File: src/rtl/traffic_phase_scheduler.sv
// Four-approach phase scheduler: latches vehicle/pedestrian requests and serves
// them round-robin through GREEN -> YELLOW -> ALL_RED with min/max/gap timing.
// All outputs are registered from the next-state values so they change on the
// same edge as the state they describe.
//
// state    | meaning
// ---------+---------------------------------------------------------------
// GREEN    | active phase head shows green, walk lamp may be lit
// YELLOW   | active phase head shows yellow
// ALL_RED  | clearance interval, all heads red; next grant chosen on exit
module traffic_phase_scheduler #(
    parameter int TICK_W       = 8,
    parameter int MIN_GREEN    = 5,
    parameter int MAX_GREEN    = 20,
    parameter int YELLOW_TIME  = 3,
    parameter int ALL_RED_TIME = 2,
    parameter int WALK_TIME    = 4
) (
    input  logic              clk,
    input  logic              reset,
    input  logic              tick,
    input  logic [3:0]        veh_req,
    input  logic              ped_req_north,
    input  logic              ped_req_east,
    output logic [2:0]        north_lights,
    output logic [2:0]        north_left_lights,
    output logic [2:0]        east_lights,
    output logic [2:0]        east_left_lights,
    output logic              walk_north,
    output logic              walk_east,
    output logic [1:0]        active_phase,
    output logic [TICK_W-1:0] countdown
);

    typedef enum logic [1:0] {
        ST_GREEN   = 2'd0,
        ST_YELLOW  = 2'd1,
        ST_ALL_RED = 2'd2
    } state_t;

    localparam logic [2:0] HEAD_RED    = 3'b100;
    localparam logic [2:0] HEAD_YELLOW = 3'b010;
    localparam logic [2:0] HEAD_GREEN  = 3'b001;

    state_t            state, state_nxt;
    logic [TICK_W-1:0] timer, timer_nxt;
    logic [1:0]        phase_nxt;
    logic [3:0]        pending, pending_nxt;
    logic [1:0]        ped_pending, ped_pending_nxt;   // bit0 north, bit1 east
    logic              served, served_nxt;
    logic [3:0]        eff;
    logic [TICK_W:0]   timer_inc;
    logic              other;
    logic [1:0]        grant;
    logic              grant_found;
    logic [1:0]        scan_idx;
    logic              enter_green;
    logic [2:0]        head_n_nxt, head_nl_nxt, head_e_nxt, head_el_nxt;
    logic              walk_n_nxt, walk_e_nxt;
    logic [TICK_W-1:0] countdown_nxt;

    function automatic logic [2:0] head_for(input state_t st, input logic [1:0] ph,
                                            input logic [1:0] head);
        logic [2:0] v;
        v = HEAD_RED;
        if (ph == head) begin
            if (st == ST_GREEN)
                v = HEAD_GREEN;
            else if (st == ST_YELLOW)
                v = HEAD_YELLOW;
        end
        return v;
    endfunction

    // Next-state, request bookkeeping and next output values.
    always_comb begin
        eff       = {pending[3], pending[2] | ped_pending[1], pending[1], pending[0] | ped_pending[0]};
        timer_inc = {1'b0, timer} + 1'b1;
        other     = |(eff & ~(4'b0001 << active_phase));

        // Round-robin scan starting one past the current phase, wrapping to itself last.
        grant       = 2'd0;
        grant_found = 1'b0;
        scan_idx    = active_phase;
        for (int k = 1; k <= 4; k++) begin
            scan_idx = active_phase + 2'(k);
            if (!grant_found && eff[scan_idx]) begin
                grant       = scan_idx;
                grant_found = 1'b1;
            end
        end

        state_nxt   = state;
        phase_nxt   = active_phase;
        enter_green = 1'b0;
        case (state)
            ST_GREEN: begin
                if (tick && other
                    && timer_inc >= (TICK_W+1)'(MIN_GREEN)
                    && (!veh_req[active_phase] || timer_inc >= (TICK_W+1)'(MAX_GREEN))
                    && (!served || timer >= TICK_W'(WALK_TIME)))
                    state_nxt = ST_YELLOW;
            end
            ST_YELLOW: begin
                if (tick && timer_inc == (TICK_W+1)'(YELLOW_TIME))
                    state_nxt = ST_ALL_RED;
            end
            ST_ALL_RED: begin
                if (tick && timer_inc == (TICK_W+1)'(ALL_RED_TIME)) begin
                    state_nxt   = ST_GREEN;
                    phase_nxt   = grant;
                    enter_green = 1'b1;
                end
            end
            default: state_nxt = ST_ALL_RED;
        endcase

        if (state_nxt != state)
            timer_nxt = '0;
        else if (tick && timer != {TICK_W{1'b1}})
            timer_nxt = timer + 1'b1;
        else
            timer_nxt = timer;

        // A clear on green entry overrides a set on the same edge.
        pending_nxt     = pending | veh_req;
        ped_pending_nxt = ped_pending | {ped_req_east, ped_req_north};
        served_nxt      = served;
        if (enter_green) begin
            pending_nxt[phase_nxt] = 1'b0;
            served_nxt             = 1'b0;
            if (phase_nxt == 2'd0) begin
                served_nxt         = ped_pending[0];
                ped_pending_nxt[0] = 1'b0;
            end else if (phase_nxt == 2'd2) begin
                served_nxt         = ped_pending[1];
                ped_pending_nxt[1] = 1'b0;
            end
        end

        head_n_nxt  = head_for(state_nxt, phase_nxt, 2'd0);
        head_nl_nxt = head_for(state_nxt, phase_nxt, 2'd1);
        head_e_nxt  = head_for(state_nxt, phase_nxt, 2'd2);
        head_el_nxt = head_for(state_nxt, phase_nxt, 2'd3);

        walk_n_nxt = (state_nxt == ST_GREEN) && (phase_nxt == 2'd0) && served_nxt
                     && (timer_nxt < TICK_W'(WALK_TIME));
        walk_e_nxt = (state_nxt == ST_GREEN) && (phase_nxt == 2'd2) && served_nxt
                     && (timer_nxt < TICK_W'(WALK_TIME));

        case (state_nxt)
            ST_GREEN:
                countdown_nxt = (timer_nxt >= TICK_W'(MAX_GREEN)) ? '0
                                : TICK_W'(MAX_GREEN) - timer_nxt;
            ST_YELLOW:
                countdown_nxt = TICK_W'(YELLOW_TIME) - timer_nxt;
            default:
                countdown_nxt = TICK_W'(ALL_RED_TIME) - timer_nxt;
        endcase
    end

    // State, timer, request latches and registered outputs.
    always_ff @(posedge clk) begin
        if (reset) begin
            state             <= ST_ALL_RED;
            active_phase      <= 2'd3;
            timer             <= '0;
            pending           <= '0;
            ped_pending       <= '0;
            served            <= 1'b0;
            north_lights      <= HEAD_RED;
            north_left_lights <= HEAD_RED;
            east_lights       <= HEAD_RED;
            east_left_lights  <= HEAD_RED;
            walk_north        <= 1'b0;
            walk_east         <= 1'b0;
            countdown         <= TICK_W'(ALL_RED_TIME);
        end else begin
            state             <= state_nxt;
            active_phase      <= phase_nxt;
            timer             <= timer_nxt;
            pending           <= pending_nxt;
            ped_pending       <= ped_pending_nxt;
            served            <= served_nxt;
            north_lights      <= head_n_nxt;
            north_left_lights <= head_nl_nxt;
            east_lights       <= head_e_nxt;
            east_left_lights  <= head_el_nxt;
            walk_north        <= walk_n_nxt;
            walk_east         <= walk_e_nxt;
            countdown         <= countdown_nxt;
        end
    end

endmodule

File: config.mk
export PLATFORM = asap7
export DESIGN_NAME = traffic_phase_scheduler
export DESIGN_NICKNAME = d
export VERILOG_FILES = /design/src/rtl/traffic_phase_scheduler.sv
export SDC_FILE = /design/constraint.sdc
export NUM_CORES = 1
export LEC_CHECK = 0
export BUFFER_PORTS_ARGS = -buffer_cell BUFx2_ASAP7_75t_R
export CAP_MARGIN = 20
export CELL_PAD_IN_SITES_DETAIL_PLACEMENT = 1
export CELL_PAD_IN_SITES_GLOBAL_PLACEMENT = 1
export CORE_MARGIN = 2
export CORE_UTILIZATION = 50
export CORNER = BC
export DETAILED_ROUTE_END_ITERATION = 12
export PLACE_DENSITY = 0.95
export SKIP_LAST_GASP = 1
export SLEW_MARGIN = 20
export SYNTH_ARGS = -nofsm -noshare
export SYNTH_HDL_FRONTEND = slang
export SYNTH_SLANG_ARGS = --single-unit
File: constraint.sdc
# times in ps, capacitances in fF
create_clock -name clk -period 450 [get_ports clk]
set_input_delay 0 -clock clk [delete_from_list [all_inputs] [get_ports clk]]
set_output_delay 0 -clock clk [all_outputs]
set_load 2 [all_outputs]
==> summary.md, run 1 <==
| Metric | Value |
|---|---|
| Ports | `33` |
| Critical path fanouts, max | `20` |
| Worst min path class | `in -> reg` |
| Final instance area | `45.2 um^2` |
| Drt first pass iters | `4` |
| Min-Delay Path Depth | `4` |
| Vias per cell | `6.97` |
| Max stage delay on crit path | `93 ps` |
| Routed wire length | `877 um` |
| Worst Tran Pin Value | `126 ps` |
| Rel. slew slack | `0.605` |
| Drt wl/cell | `2.06 um` |
| Clk Tree Root Cell | `BUFx2` |
| Final core utilization | `0.587` |
| CP bufs+invs | `2` |
| CTS tree | `built` |
| Most frequent CP cell | `AO211x2` |
| Vias | `2970` |
| Max-cap violations | `0` |
| Die Y | `13.0 um` |
| Final Hold Fails | `0` |
| Starting Density | `0.523` |
| Final nets | `370` |
| Clk sinks | `41` |
| Synthesized Nets | `334` |
| Leakage | `29.2 nW` |
| Yosys reg bits | `41` |
| Tcrit/Tclk final | `0.732` |
| CP startpoint kind | `flop` |
| RSZ-0062 raised after global routing | `no` |
| Clk pin slew, worst setup/hold paths | `30 ps` |
| Cells after Synth | `325` |
| Synth warnings | `1` |
| Fmax achieved | `3.04 GHz` |
| Total CTS buffers | `5` |
| Max Slew Vio Count | `0` |
| H-tree depth | `2` |
| Reg2reg path depth | `9` |
| Critical path type | `reg -> reg` |
| First-pass GRT wire length | `1410 um` |
| Placement Cell Area | `42.7 um^2` |
| Die area | `168 um^2` |
| Share of layout cells above drive strength 1 | `0.412` |
| Drt drc | `0` |
| Initial DRC Count | `60` |
| Area grow syn2layout | `12.2%` |
| Avg Inst Size Synth | `0.124 um^2` |
| GR Overflow Total | `0` |
| Run status | `finished clean` |
| Post-synth cell types | `39` |
| Sequence of cells on the critical path | `INVx2 -> AO211x2 -> AND4x1 -> AOI211x1 -> NOR2x2 -> OR2x6 -> INVx4 -> AND3x1 -> AO211x2` |
| Clock skew | `4.34 ps` |
| Setup violators final | `0` |
| Minimum clock period | `329 ps` |
| Total power | `363 uW` |
| Clock Path Buffers | `2` |
| Num rows | `32` |
| CP delay by family, top | `flip-flops` |
| Total GRT Usage | `0.0629` |
| Final Wtd Congestion | `0.579` |
| Routed Antenna Nets | `0` |
| Critical path arrival | `361 ps` |
| Async S/R FF share, synth | `0` |
| Peak supply drop | `1980 uV` |
| Post-Route Setup TNS | `0 ps` |
| Number of global-route vias before repair | `2756` |
| Largest net degree at the start of global routing | `24` |
| Critical path capture point type | `flop` |
| DP Wirelength | `667 um` |
| Crit path depth | `9` |
| Max stage delay cell, worst path | `DFFHQNx1` |
| Seq/Total Area, Yosys | `0.297` |
| Core area | `77.0 um^2` |
| Pwr/cell area | `8040 nW/um^2` |
| Clk Latency, worst-skew pair | `41 ps` |
| Antenna Cells | `0` |
| Worst endpoint required time | `482 ps` |
| Die width | `13.0 um` |
| Port Buffers | `32` |
| Mapped cell area | `40.3 um^2` |
| Post-synth top flop | `DFFHQNx1` |
repair_timing:
| action | in CTS | in global routing |
|---|---|---|
| hold endpoints to repair | 16 | 1 |
| setup buffers | 0 | 0 |
| hold buffers | 16 | 1 |
| resized for setup | 0 | 0 |
cell type report:
| cell class | instances | area, um^2 |
|---|---|---|
| Tap cell | 64 | 1.87 |
| Fill cell | 577 | 31.8 |
| Multi-Input combinational cell | 218 | 24.4 |
| Sequential cell | 41 | 12.0 |
| Inverter | 46 | 2.10 |
| Clock buffer | 8 | 1.27 |
| Timing Repair Buffer | 49 | 3.57 |
path summary, 6_finish.rpt:
kind              slack [ps]             end       startpoint
hold / removal             2  ped_pending[0]    ped_req_north
setup / recovery         121    countdown[4]  active_phase[0]
setup reg to reg         121    countdown[4]  active_phase[0]
hold reg to reg           58      pending[2]       pending[2]
power breakdown:
part	switching (mW)	leakage (nW)	internal [mW]
Clock	0.0478	1.13	0.0747
Sequential	0.00943	6.41	0.145
Combinational	0.0427	21.6	0.0433
stage by stage:
step / hold slack (ps) / worst slack, ps / std cells
4_1_cts: 0.238 / 123 / 425
2_1_floorplan: 10.7 / 184 / 325
3_5_place_dp: 17.0 / 125 / 401
3_3_place_gp: 16.5 / 132 / 401
6_report: 1.85 / 121 / 426
5_1_grt: 1.28 / 110 / 426
Yosys cell counts (6+ instances only):
| cell type | count | area share |
|---|---|---|
| AOI21x1 | 9 | 0.026 |
| DFFHQNx1 | 41 | 0.30 |
| NOR2x1 | 14 | 0.030 |
| OR3x1 | 15 | 0.033 |
| INVx1 | 43 | 0.047 |
| AO211x2 | 8 | 0.046 |
| OA21x2 | 15 | 0.038 |
| AND2x2 | 17 | 0.037 |
| OR2x2 | 8 | 0.017 |
| OA211x2 | 23 | 0.067 |
| BUFx2 | 12 | 0.022 |
| AOI211x1 | 6 | 0.026 |
| OR4x1 | 8 | 0.020 |
| AND3x1 | 28 | 0.061 |
| XNOR2x2 | 10 | 0.040 |
| NAND2x1 | 15 | 0.033 |
| AO21x1 | 9 | 0.020 |
per-layer routing:
| layer | share of wire | track usage | routed length [um] | vias up |
|---|---|---|---|---|
| M7 | 0 | 0 | 0 | - |
| M2 | 0.38 | 0.145 | 332 | 1564 |
| M5 | 0.019 | 0.0119 | 17 | 0 |
| M3 | 0.49 | 0.132 | 430 | 185 |
| M6 | 0 | 0 | 0 | 0 |
| M1 | - | - | - | 1204 |
| M4 | 0.11 | 0.0136 | 97 | 17 |
worst min-delay path, stage by stage:
cell and delay (ps):
BUFx2 11, BUFx2 12, BUFx2 12, OA211x2 21
flip-flops by register name, indices dropped and copies added (netlist names):
name,cells
state,2
walk_east,1
pending,4
countdown,8
east_left_lights,3
ped_pending,2
served,1
active_phase,2
timer,8
east_lights,3
north_lights,3
walk_north,1
north_left_lights,3
kinds of logic (layout without fill, tap and decap cells):
group / count (synthesis) / after routing / synth area share
AO/OA/AOI/OAI: 84 / 84 / 0.272
XOR/XNOR: 12 / 12 / 0.0478
buffers and inverters: 66 / 103 / 0.0970
flip-flops: 41 / 41 / 0.297
AND/OR/NAND/NOR: 122 / 122 / 0.287
cells in the final DEF, fill, tap and decap left out, drive strengths merged, types with 6 or more instances in the layout:
master / n
BUF: 57
INV: 46
DFFHQN: 41
AND3: 28
OA211: 23
AND2: 17
NOR2: 16
OA21: 15
NAND2: 15
OR3: 15
XNOR2: 10
AO21: 9
AOI21: 9
OR2: 9
OR4: 8
AO211: 8
AOI211: 6
Note: power is estimated with default switching activity, not from simulation.
==> run 2, diff against run 1 <==
--- a/config.mk
+++ b/config.mk
@@ -5,15 +5,16 @@
 export SDC_FILE = /design/constraint.sdc
 export NUM_CORES = 1
 export LEC_CHECK = 0
+export ABC_AREA = 1
 export BUFFER_PORTS_ARGS = -buffer_cell BUFx2_ASAP7_75t_R
 export CAP_MARGIN = 20
 export CELL_PAD_IN_SITES_DETAIL_PLACEMENT = 1
 export CELL_PAD_IN_SITES_GLOBAL_PLACEMENT = 1
 export CORE_MARGIN = 2
-export CORE_UTILIZATION = 50
+export CORE_UTILIZATION = 42
 export CORNER = BC
 export DETAILED_ROUTE_END_ITERATION = 12
-export PLACE_DENSITY = 0.95
+export PLACE_DENSITY = 0.88
 export SKIP_LAST_GASP = 1
 export SLEW_MARGIN = 20
 export SYNTH_ARGS = -nofsm -noshare
==> constraint.sdc (replaced) <==
# times in ps, capacitances in fF
create_clock -name clk -period 280 [get_ports clk]
set_input_delay 0 -clock clk [delete_from_list [all_inputs] [get_ports clk]]
set_output_delay 0 -clock clk [all_outputs]
set_load 2 [all_outputs]
==> run 2 against run 1 <==
The run now ends with setup timing unresolved. Clock power grew 36%. Clock skew is 0.96 ps higher. Total power is 100% higher. Via count rose by 22%. Wire length increased by 49%. Critical path type unchanged. Critical endpoint is now countdown[3]. Largest cell class unchanged.
==> summary.md, run 2 <==
| Metric | Value |
|---|---|
| Run status | `finished with violations` |
| Failing checks | `setup timing` |
| H-tree depth | `2` |
| Post-synth cell types | `32` |
| FF-to-FF setup slack | `-27 ps` |
| Combinational power share | `0.423` |
| Clk pwr share | `0.230` |
| Peak supply drop | `4310 uV` |
| CTS tree | `built` |
| Yosys reg bits | `41` |
| Max-cap violations | `0` |
| Reg2reg path depth | `16` |
| CP Launch Point | `timer[2]` |
| Final instance area | `58.6 um^2` |
| Reg power frac | `0.347` |
| Commonest non-fill, non-tap cell in the layout | `BUFx3` |
| Synth warnings | `1` |
| Critical path capture point type | `flop` |
| GR Overflow Total | `0` |
| Rel. slew slack | `0.713` |
| CP endpoint | `countdown[3]` |
| Min-Delay Path Depth | `5` |
| Die area | `196 um^2` |
| Placement Cell Area | `52.8 um^2` |
| Biggest regs | `countdown (8), timer (8), pending (4)` |
| Mapped cell area | `42.0 um^2` |
| Critical path fanouts, max | `8` |
| Routed Antenna Nets | `0` |
| Number of global-route vias before repair | `3589` |
| Switching Share | `0.365` |
| Finished Layout Cells | `587` |
| Clk Tree Root Cell | `BUFx2` |
| Ports | `33` |
| Port Buffers | `32` |
| Synthesized Nets | `370` |
| Setup slack at placement | `-21.5 ps` |
| Largest net degree at the start of global routing | `15` |
| Drt drc | `0` |
| Final Hold Fails | `0` |
| Psw | `265 uW` |
| Worst endpoint required time | `323 ps` |
| Vias | `3615` |
| Max Slew Vio Count | `0` |
| Critical path type | `reg -> reg` |
| First-pass GRT wire length | `1900 um` |
| Drt first pass iters | `2` |
| Die Y | `14 um` |
| Post-route setup slack | `-26.9 ps` |
| Post-synth top area share | `0.285` |
| Antenna Cells | `0` |
| RR Startpoint | `timer[2]` |
| Post-Place Cells | `533` |
| Routed wire length | `1310 um` |
| Clk Latency, worst-skew pair | `43 ps` |
| Pwr/cell area | `12400 nW/um^2` |
| Post-synth top flop | `DFFHQNx1` |
| Initial DRC Count | `21` |
| RSZ-0062 raised after global routing | `yes` |
| Share of layout cells above drive strength 1 | `0.470` |
| Leakage | `42.0 nW` |
| Critical path arrival | `350 ps` |
| Most frequent cells in the layout | `90 x BUFx3, 64 x INVx1, 61 x BUFx2` |
| Seq/Total Area, Yosys | `0.285` |
| Clock skew | `5.30 ps` |
| Worst r2r dst | `countdown[3]` |
| Tcrit/Tclk final | `1.10` |
| Most common cell in the netlist | `INVx1` |
| Int Power | `461 uW` |
| Commonest cells post-synth | `69 x INVx1, 48 x NAND2x1, 41 x DFFHQNx1, 41 x NOR2x1, 27 x AOI21x1` |
| Fmax achieved | `3.26 GHz` |
| Drt wl/cell | `2.22 um` |
| Worst min path class | `in -> reg` |
| Final core utilization | `0.607` |
| Clk sinks | `41` |
| Async S/R FF share, synth | `0` |
| Num rows | `36` |
| Cells after Synth | `361` |
| Clk pin slew, worst setup/hold paths | `34 ps` |
| WL M2 | `454 um` |
| Vias per cell | `6.16` |
| Final nets | `523` |
| Avg Inst Size Synth | `0.116 um^2` |
| Core area | `96.6 um^2` |
| Setup violators final | `24` |
| Area grow syn2layout | `39.6%` |
| DP Wirelength | `867 um` |
| CP startpoint kind | `flop` |
| Total CTS buffers | `5` |
| M3 WL | `744 um` |
| Final Wtd Congestion | `0.534` |
| Starting Density | `0.435` |
| Clock Path Buffers | `2` |
| Die width | `14 um` |
| M4 wire length | `82 um` |
| Total GRT Usage | `0.0758` |
| Worst Tran Pin Value | `91.9 ps` |
| Synth area leaders | `DFFHQNx1 28%, NAND2x1 10%, NOR2x1 8.5%` |
| Minimum clock period | `307 ps` |
| Synth area leader | `DFFHQNx1` |
==> run 2: changes by cell type in the layout (fill, tap and decap cells not counted), sizes merged, moves of 7 or more <==
cell,before,now
OR3,15,0
OA211,23,0
INV,46,77
AOI21,9,27
XNOR2,10,1
NAND2,15,57
AO211,8,0
OR2,9,2
NOR2,16,48
AND3,28,9
BUF,57,162
NOR3,2,9
OAI21,5,25
==> run 2: final cells by class <==
cell class | count | area, um^2
inverter | 75 | 3.50
tap | 72 | 2.10
sequential | 41 | 12.0
multi-input combinational | 235 | 26.7
clock buffer | 6 | 0.802
fill | 761 | 38.0
clock inverter | 2 | 0.175
timing repair buffer | 156 | 13.4
==> run 2: per-layer routing <==
metal	up-vias	part of all wire	track usage
M7	-	0	0
M1	1418	-	-
M5	0	0.019	0.0107
M2	2007	0.35	0.145
M6	0	0	0
M3	167	0.57	0.187
M4	23	0.063	0.0165
==> run 2: kinds of logic (layout without fill, tap and decap cells) <==
family	count (synthesis)	after routing	synth area share
buffers and inverters	85	239	0.102
XOR/XNOR	9	9	0.0347
AO/OA/AOI/OAI	78	78	0.221
flip-flops	41	41	0.285
AND/OR/NAND/NOR	148	148	0.357
==> run 2: metrics by stage <==
step | total power [mW] | TNS (ps) | hold slack [ps]
4_1_cts | 0.707 | -140 | 0.0124
2_1_floorplan | 0.443 | -310 | 1.59
3_3_place_gp | 0.522 | -54.2 | 15.0
3_5_place_dp | 0.529 | -153 | 15.2
5_1_grt | 0.742 | -575 | 6.22
6_report | 0.726 | -328 | 5.46
==> run 2: worst max-delay path: stages (launching register included) <==
cell and delay [ps]:
DFFHQNx1 45, NOR2x1 18, NAND2x2 18, OAI21x1 17
NAND2x1 15, NAND2x2 15, NOR2x2 15, NAND2x2 14
AOI21x1 18, BUFx3 19, BUFx3 12, AOI211x1 20
NOR2x2 20, NAND2x2 16, NOR2x2 14, NAND2x1 14
AOI21x1 9
==> run 2: worst min-delay path by stage <==
| stage | from | end | slack [ps] |
|---|---|---|---|
| after detailed placement | ped_req_east | ped_pending[1] | 15 |
| after CTS | veh_req[3] | pending[3] | 0.01 |
| final | ped_req_north | ped_pending[0] | 5 |
| after floorplan | ped_req_east | ped_pending[1] | 2 |
| after global routing | ped_req_north | ped_pending[0] | 6 |
| after global placement | ped_req_east | ped_pending[1] | 15 |
==> run 2: power by group through the flow <==
stage / clock network [mW] / registers (mW) / logic, mW
finish: 0.167 / 0.252 / 0.307
global route: 0.171 / 0.253 / 0.318
CTS: 0.165 / 0.252 / 0.291
detailed placement: 0 / 0.260 / 0.269
global placement: 0 / 0.259 / 0.263
floorplan: 0 / 0.258 / 0.185
==> run 2: what timing repair did <==
| item | CTS | global route |
|---|---|---|
| setup buffers | 14 | 14 |
| setup endpoints to repair | 16 | 29 |
| hold endpoints to repair | 14 | 1 |
| pin swaps | 34 | 29 |
| resized for setup | 10 | 14 |
| hold buffers | 23 | 1 |
==> run 3, diff against run 2 <==
--- a/config.mk
+++ b/config.mk
@@ -15,7 +15,6 @@
 export CORNER = BC
 export DETAILED_ROUTE_END_ITERATION = 12
 export PLACE_DENSITY = 0.88
-export SKIP_LAST_GASP = 1
 export SLEW_MARGIN = 20
 export SYNTH_ARGS = -nofsm -noshare
 export SYNTH_HDL_FRONTEND = slang
==> run 3 against run 2 <==
Hold slack improved by 0.77 ps. Largest cell class unchanged. Sequential cell count unchanged. Clock-buffer cell count unchanged. Die area stayed put. Critical path depth stayed put. Wire length is essentially flat. Critical path type unchanged. Clock power is essentially flat. Sequential power about the same. Combinational power barely moved. Via count shrank 0.33%. Total power about the same. Worst setup slack gained 1.7 ps. The flow still finishes with violations (setup timing).
==> summary.md, run 3 (same netlist as run 2, synthesis figures left out) <==
| Metric | Value |
|---|---|
| Most frequent CP cell | `NAND2x2` |
| Critical path arrival | `349 ps` |
| Finished Layout Cells | `587` |
| Setup slack at placement | `-21.5 ps` |
| Initial DRC Count | `28` |
| Final Hold Fails | `0` |
| Area grow syn2layout | `39.6%` |
| Worst endpoint required time | `324 ps` |
| Drt wl/cell | `2.23 um` |
| Peak supply drop | `4310 uV` |
| Vias per cell | `6.14` |
| Share of layout cells above drive strength 1 | `0.470` |
| Routed wire length | `1310 um` |
| Fmax achieved | `3.28 GHz` |
| CP bufs+invs | `2` |
| Total GRT Usage | `0.0758` |
| Worst Tran Pin Value | `92.1 ps` |
| Hold_sp | `ped_req_north` |
| GR Overflow Total | `0` |
| Num rows | `36` |
| Antenna Cells | `0` |
| Sequence of cells on the critical path | `NOR2x1 -> NAND2x2 -> OAI21x1 -> NAND2x1 -> NAND2x2 -> NOR2x2 -> NAND2x2 -> AOI21x1 -> BUFx3 -> BUFx3 -> AOI211x1 -> NOR2x2 -> NAND2x2 -> NOR2x2 -> NAND2x1 -> AOI21x1` |
| Clk Latency, worst-skew pair | `44 ps` |
| RR Startpoint | `timer[2]` |
| RSZ-0062 raised after global routing | `yes` |
| Starting Density | `0.435` |
| Placement Cell Area | `52.8 um^2` |
| Core area | `96.6 um^2` |
| Max-cap violations | `0` |
| Worst min path class | `in -> reg` |
| Port Buffers | `32` |
| Reg2reg path depth | `16` |
| Critical path type | `reg -> reg` |
| Worst r2r dst | `countdown[3]` |
| Clock Path Buffers | `2` |
| Post-route setup slack | `-25.2 ps` |
| Rel. slew slack | `0.712` |
| Max Slew Vio Count | `0` |
| Critical path fanouts, max | `8` |
| Max stage delay cell, worst path | `DFFHQNx1` |
| Min-Delay Path Depth | `5` |
| Critical path capture point type | `flop` |
| Biggest regs | `countdown (8), timer (8), pending (4)` |
| Final instance area | `58.6 um^2` |
| Max stage delay on crit path | `45 ps` |
| Number of global-route vias before repair | `3589` |
| Drt first pass iters | `3` |
| Setup violators final | `25` |
| Tcrit/Tclk final | `1.09` |
| FF-to-FF setup slack | `-25 ps` |
| Largest net degree at the start of global routing | `15` |
| CTS tree | `built` |
| Die width | `14 um` |
| H-tree depth | `2` |
| Clk sinks | `41` |
| Final nets | `523` |
| Total CTS buffers | `5` |
| Vias | `3603` |
| Commonest non-fill, non-tap cell in the layout | `BUFx3` |
| Die area | `196 um^2` |
| Routed Antenna Nets | `0` |
| Clk pin slew, worst setup/hold paths | `32 ps` |
| Hold Path Sink | `ped_pending[0]` |
| Run status | `finished with violations` |
| CP startpoint kind | `flop` |
| Failing checks | `setup timing` |
| Minimum clock period | `305 ps` |
| Die Y | `14 um` |
| Leakage | `42.0 nW` |
| First-pass GRT wire length | `1900 um` |
| DP Wirelength | `867 um` |
| Pwr/cell area | `12400 nW/um^2` |
| Drt drc | `0` |
| Ports | `33` |
| CP delay by family, top | `simple AND/OR/NAND/NOR gates` |
| Crit path depth | `16` |
| Post-Place Cells | `533` |
| Clock skew | `5.36 ps` |
| Clk Tree Root Cell | `BUFx2` |
| Final Wtd Congestion | `0.534` |
| Most frequent cells in the layout | `90 x BUFx3, 64 x INVx1, 61 x BUFx2` |
==> run 3: cell counts in the layout (fill, tap and decap cells not counted) <==
No cell type changed its count.
==> run 3: per-layer routing <==
| metal | track usage | vias up | wire [um] |
|---|---|---|---|
| M7 | 0 | - | 0 |
| M6 | 0 | 0 | 0 |
| M5 | 0.0107 | 0 | 25 |
| M4 | 0.0165 | 23 | 78 |
| M3 | 0.187 | 167 | 746 |
| M2 | 0.145 | 1995 | 456 |
| M1 | - | 1418 | - |
==> run 3: final cells by class <==
| class | instances | area (um^2) |
|---|---|---|
| Sequential cell | 41 | 12.0 |
| Multi-Input combinational cell | 235 | 26.7 |
| Clock inverter | 2 | 0.175 |
| Fill cell | 761 | 38.0 |
| Timing Repair Buffer | 156 | 13.4 |
| Tap cell | 72 | 2.10 |
| Inverter | 75 | 3.50 |
| Clock buffer | 6 | 0.802 |
==> run 3: metrics by stage <==
stage               setup TNS (ps)  hold slack, ps  utilization  power [mW]
finish                        -320            6.23        0.607       0.726
global route                  -574            6.22        0.607       0.742
CTS                           -140          0.0124        0.589       0.707
detailed placement            -153            15.2        0.546       0.529
global placement             -54.2            15.0        0.546       0.522
floorplan                     -310            1.59            -       0.443
==> run 3: worst reg2reg max path, delay by kind of cell (launching register included) <==
kind,cells,stage delay [ps]
flops,1,45
simple gates,10,163
buf+inv,2,31
compound gates,4,67
==> run 3: report_power, final <==
group | switching [mW] | internal, mW | total (mW)
Combinational | 0.165 | 0.142 | 0.307
Sequential | 0.0107 | 0.241 | 0.252
Clock | 0.0895 | 0.0777 | 0.167
==> run 3: worst max path at each step <==
stage                  start            to  slack (ps)
floorplan           timer[1]     walk_east         -38
global placement    timer[0]  countdown[3]         -10
detailed placement  timer[1]  countdown[1]         -21
CTS                 timer[1]  countdown[6]         -18
global route        timer[2]  countdown[3]         -38
finish              timer[2]  countdown[3]         -25
==> run 3: what timing repair did <==
action | CTS | global route
setup endpoints to repair | 16 | 29
setup buffers | 14 | 14
hold buffers | 23 | 1
pin swaps | 35 | 30
gates resized for setup | 10 | 14
cloned | 0 | 0
endpoints found under the hold margin | 14 | 1
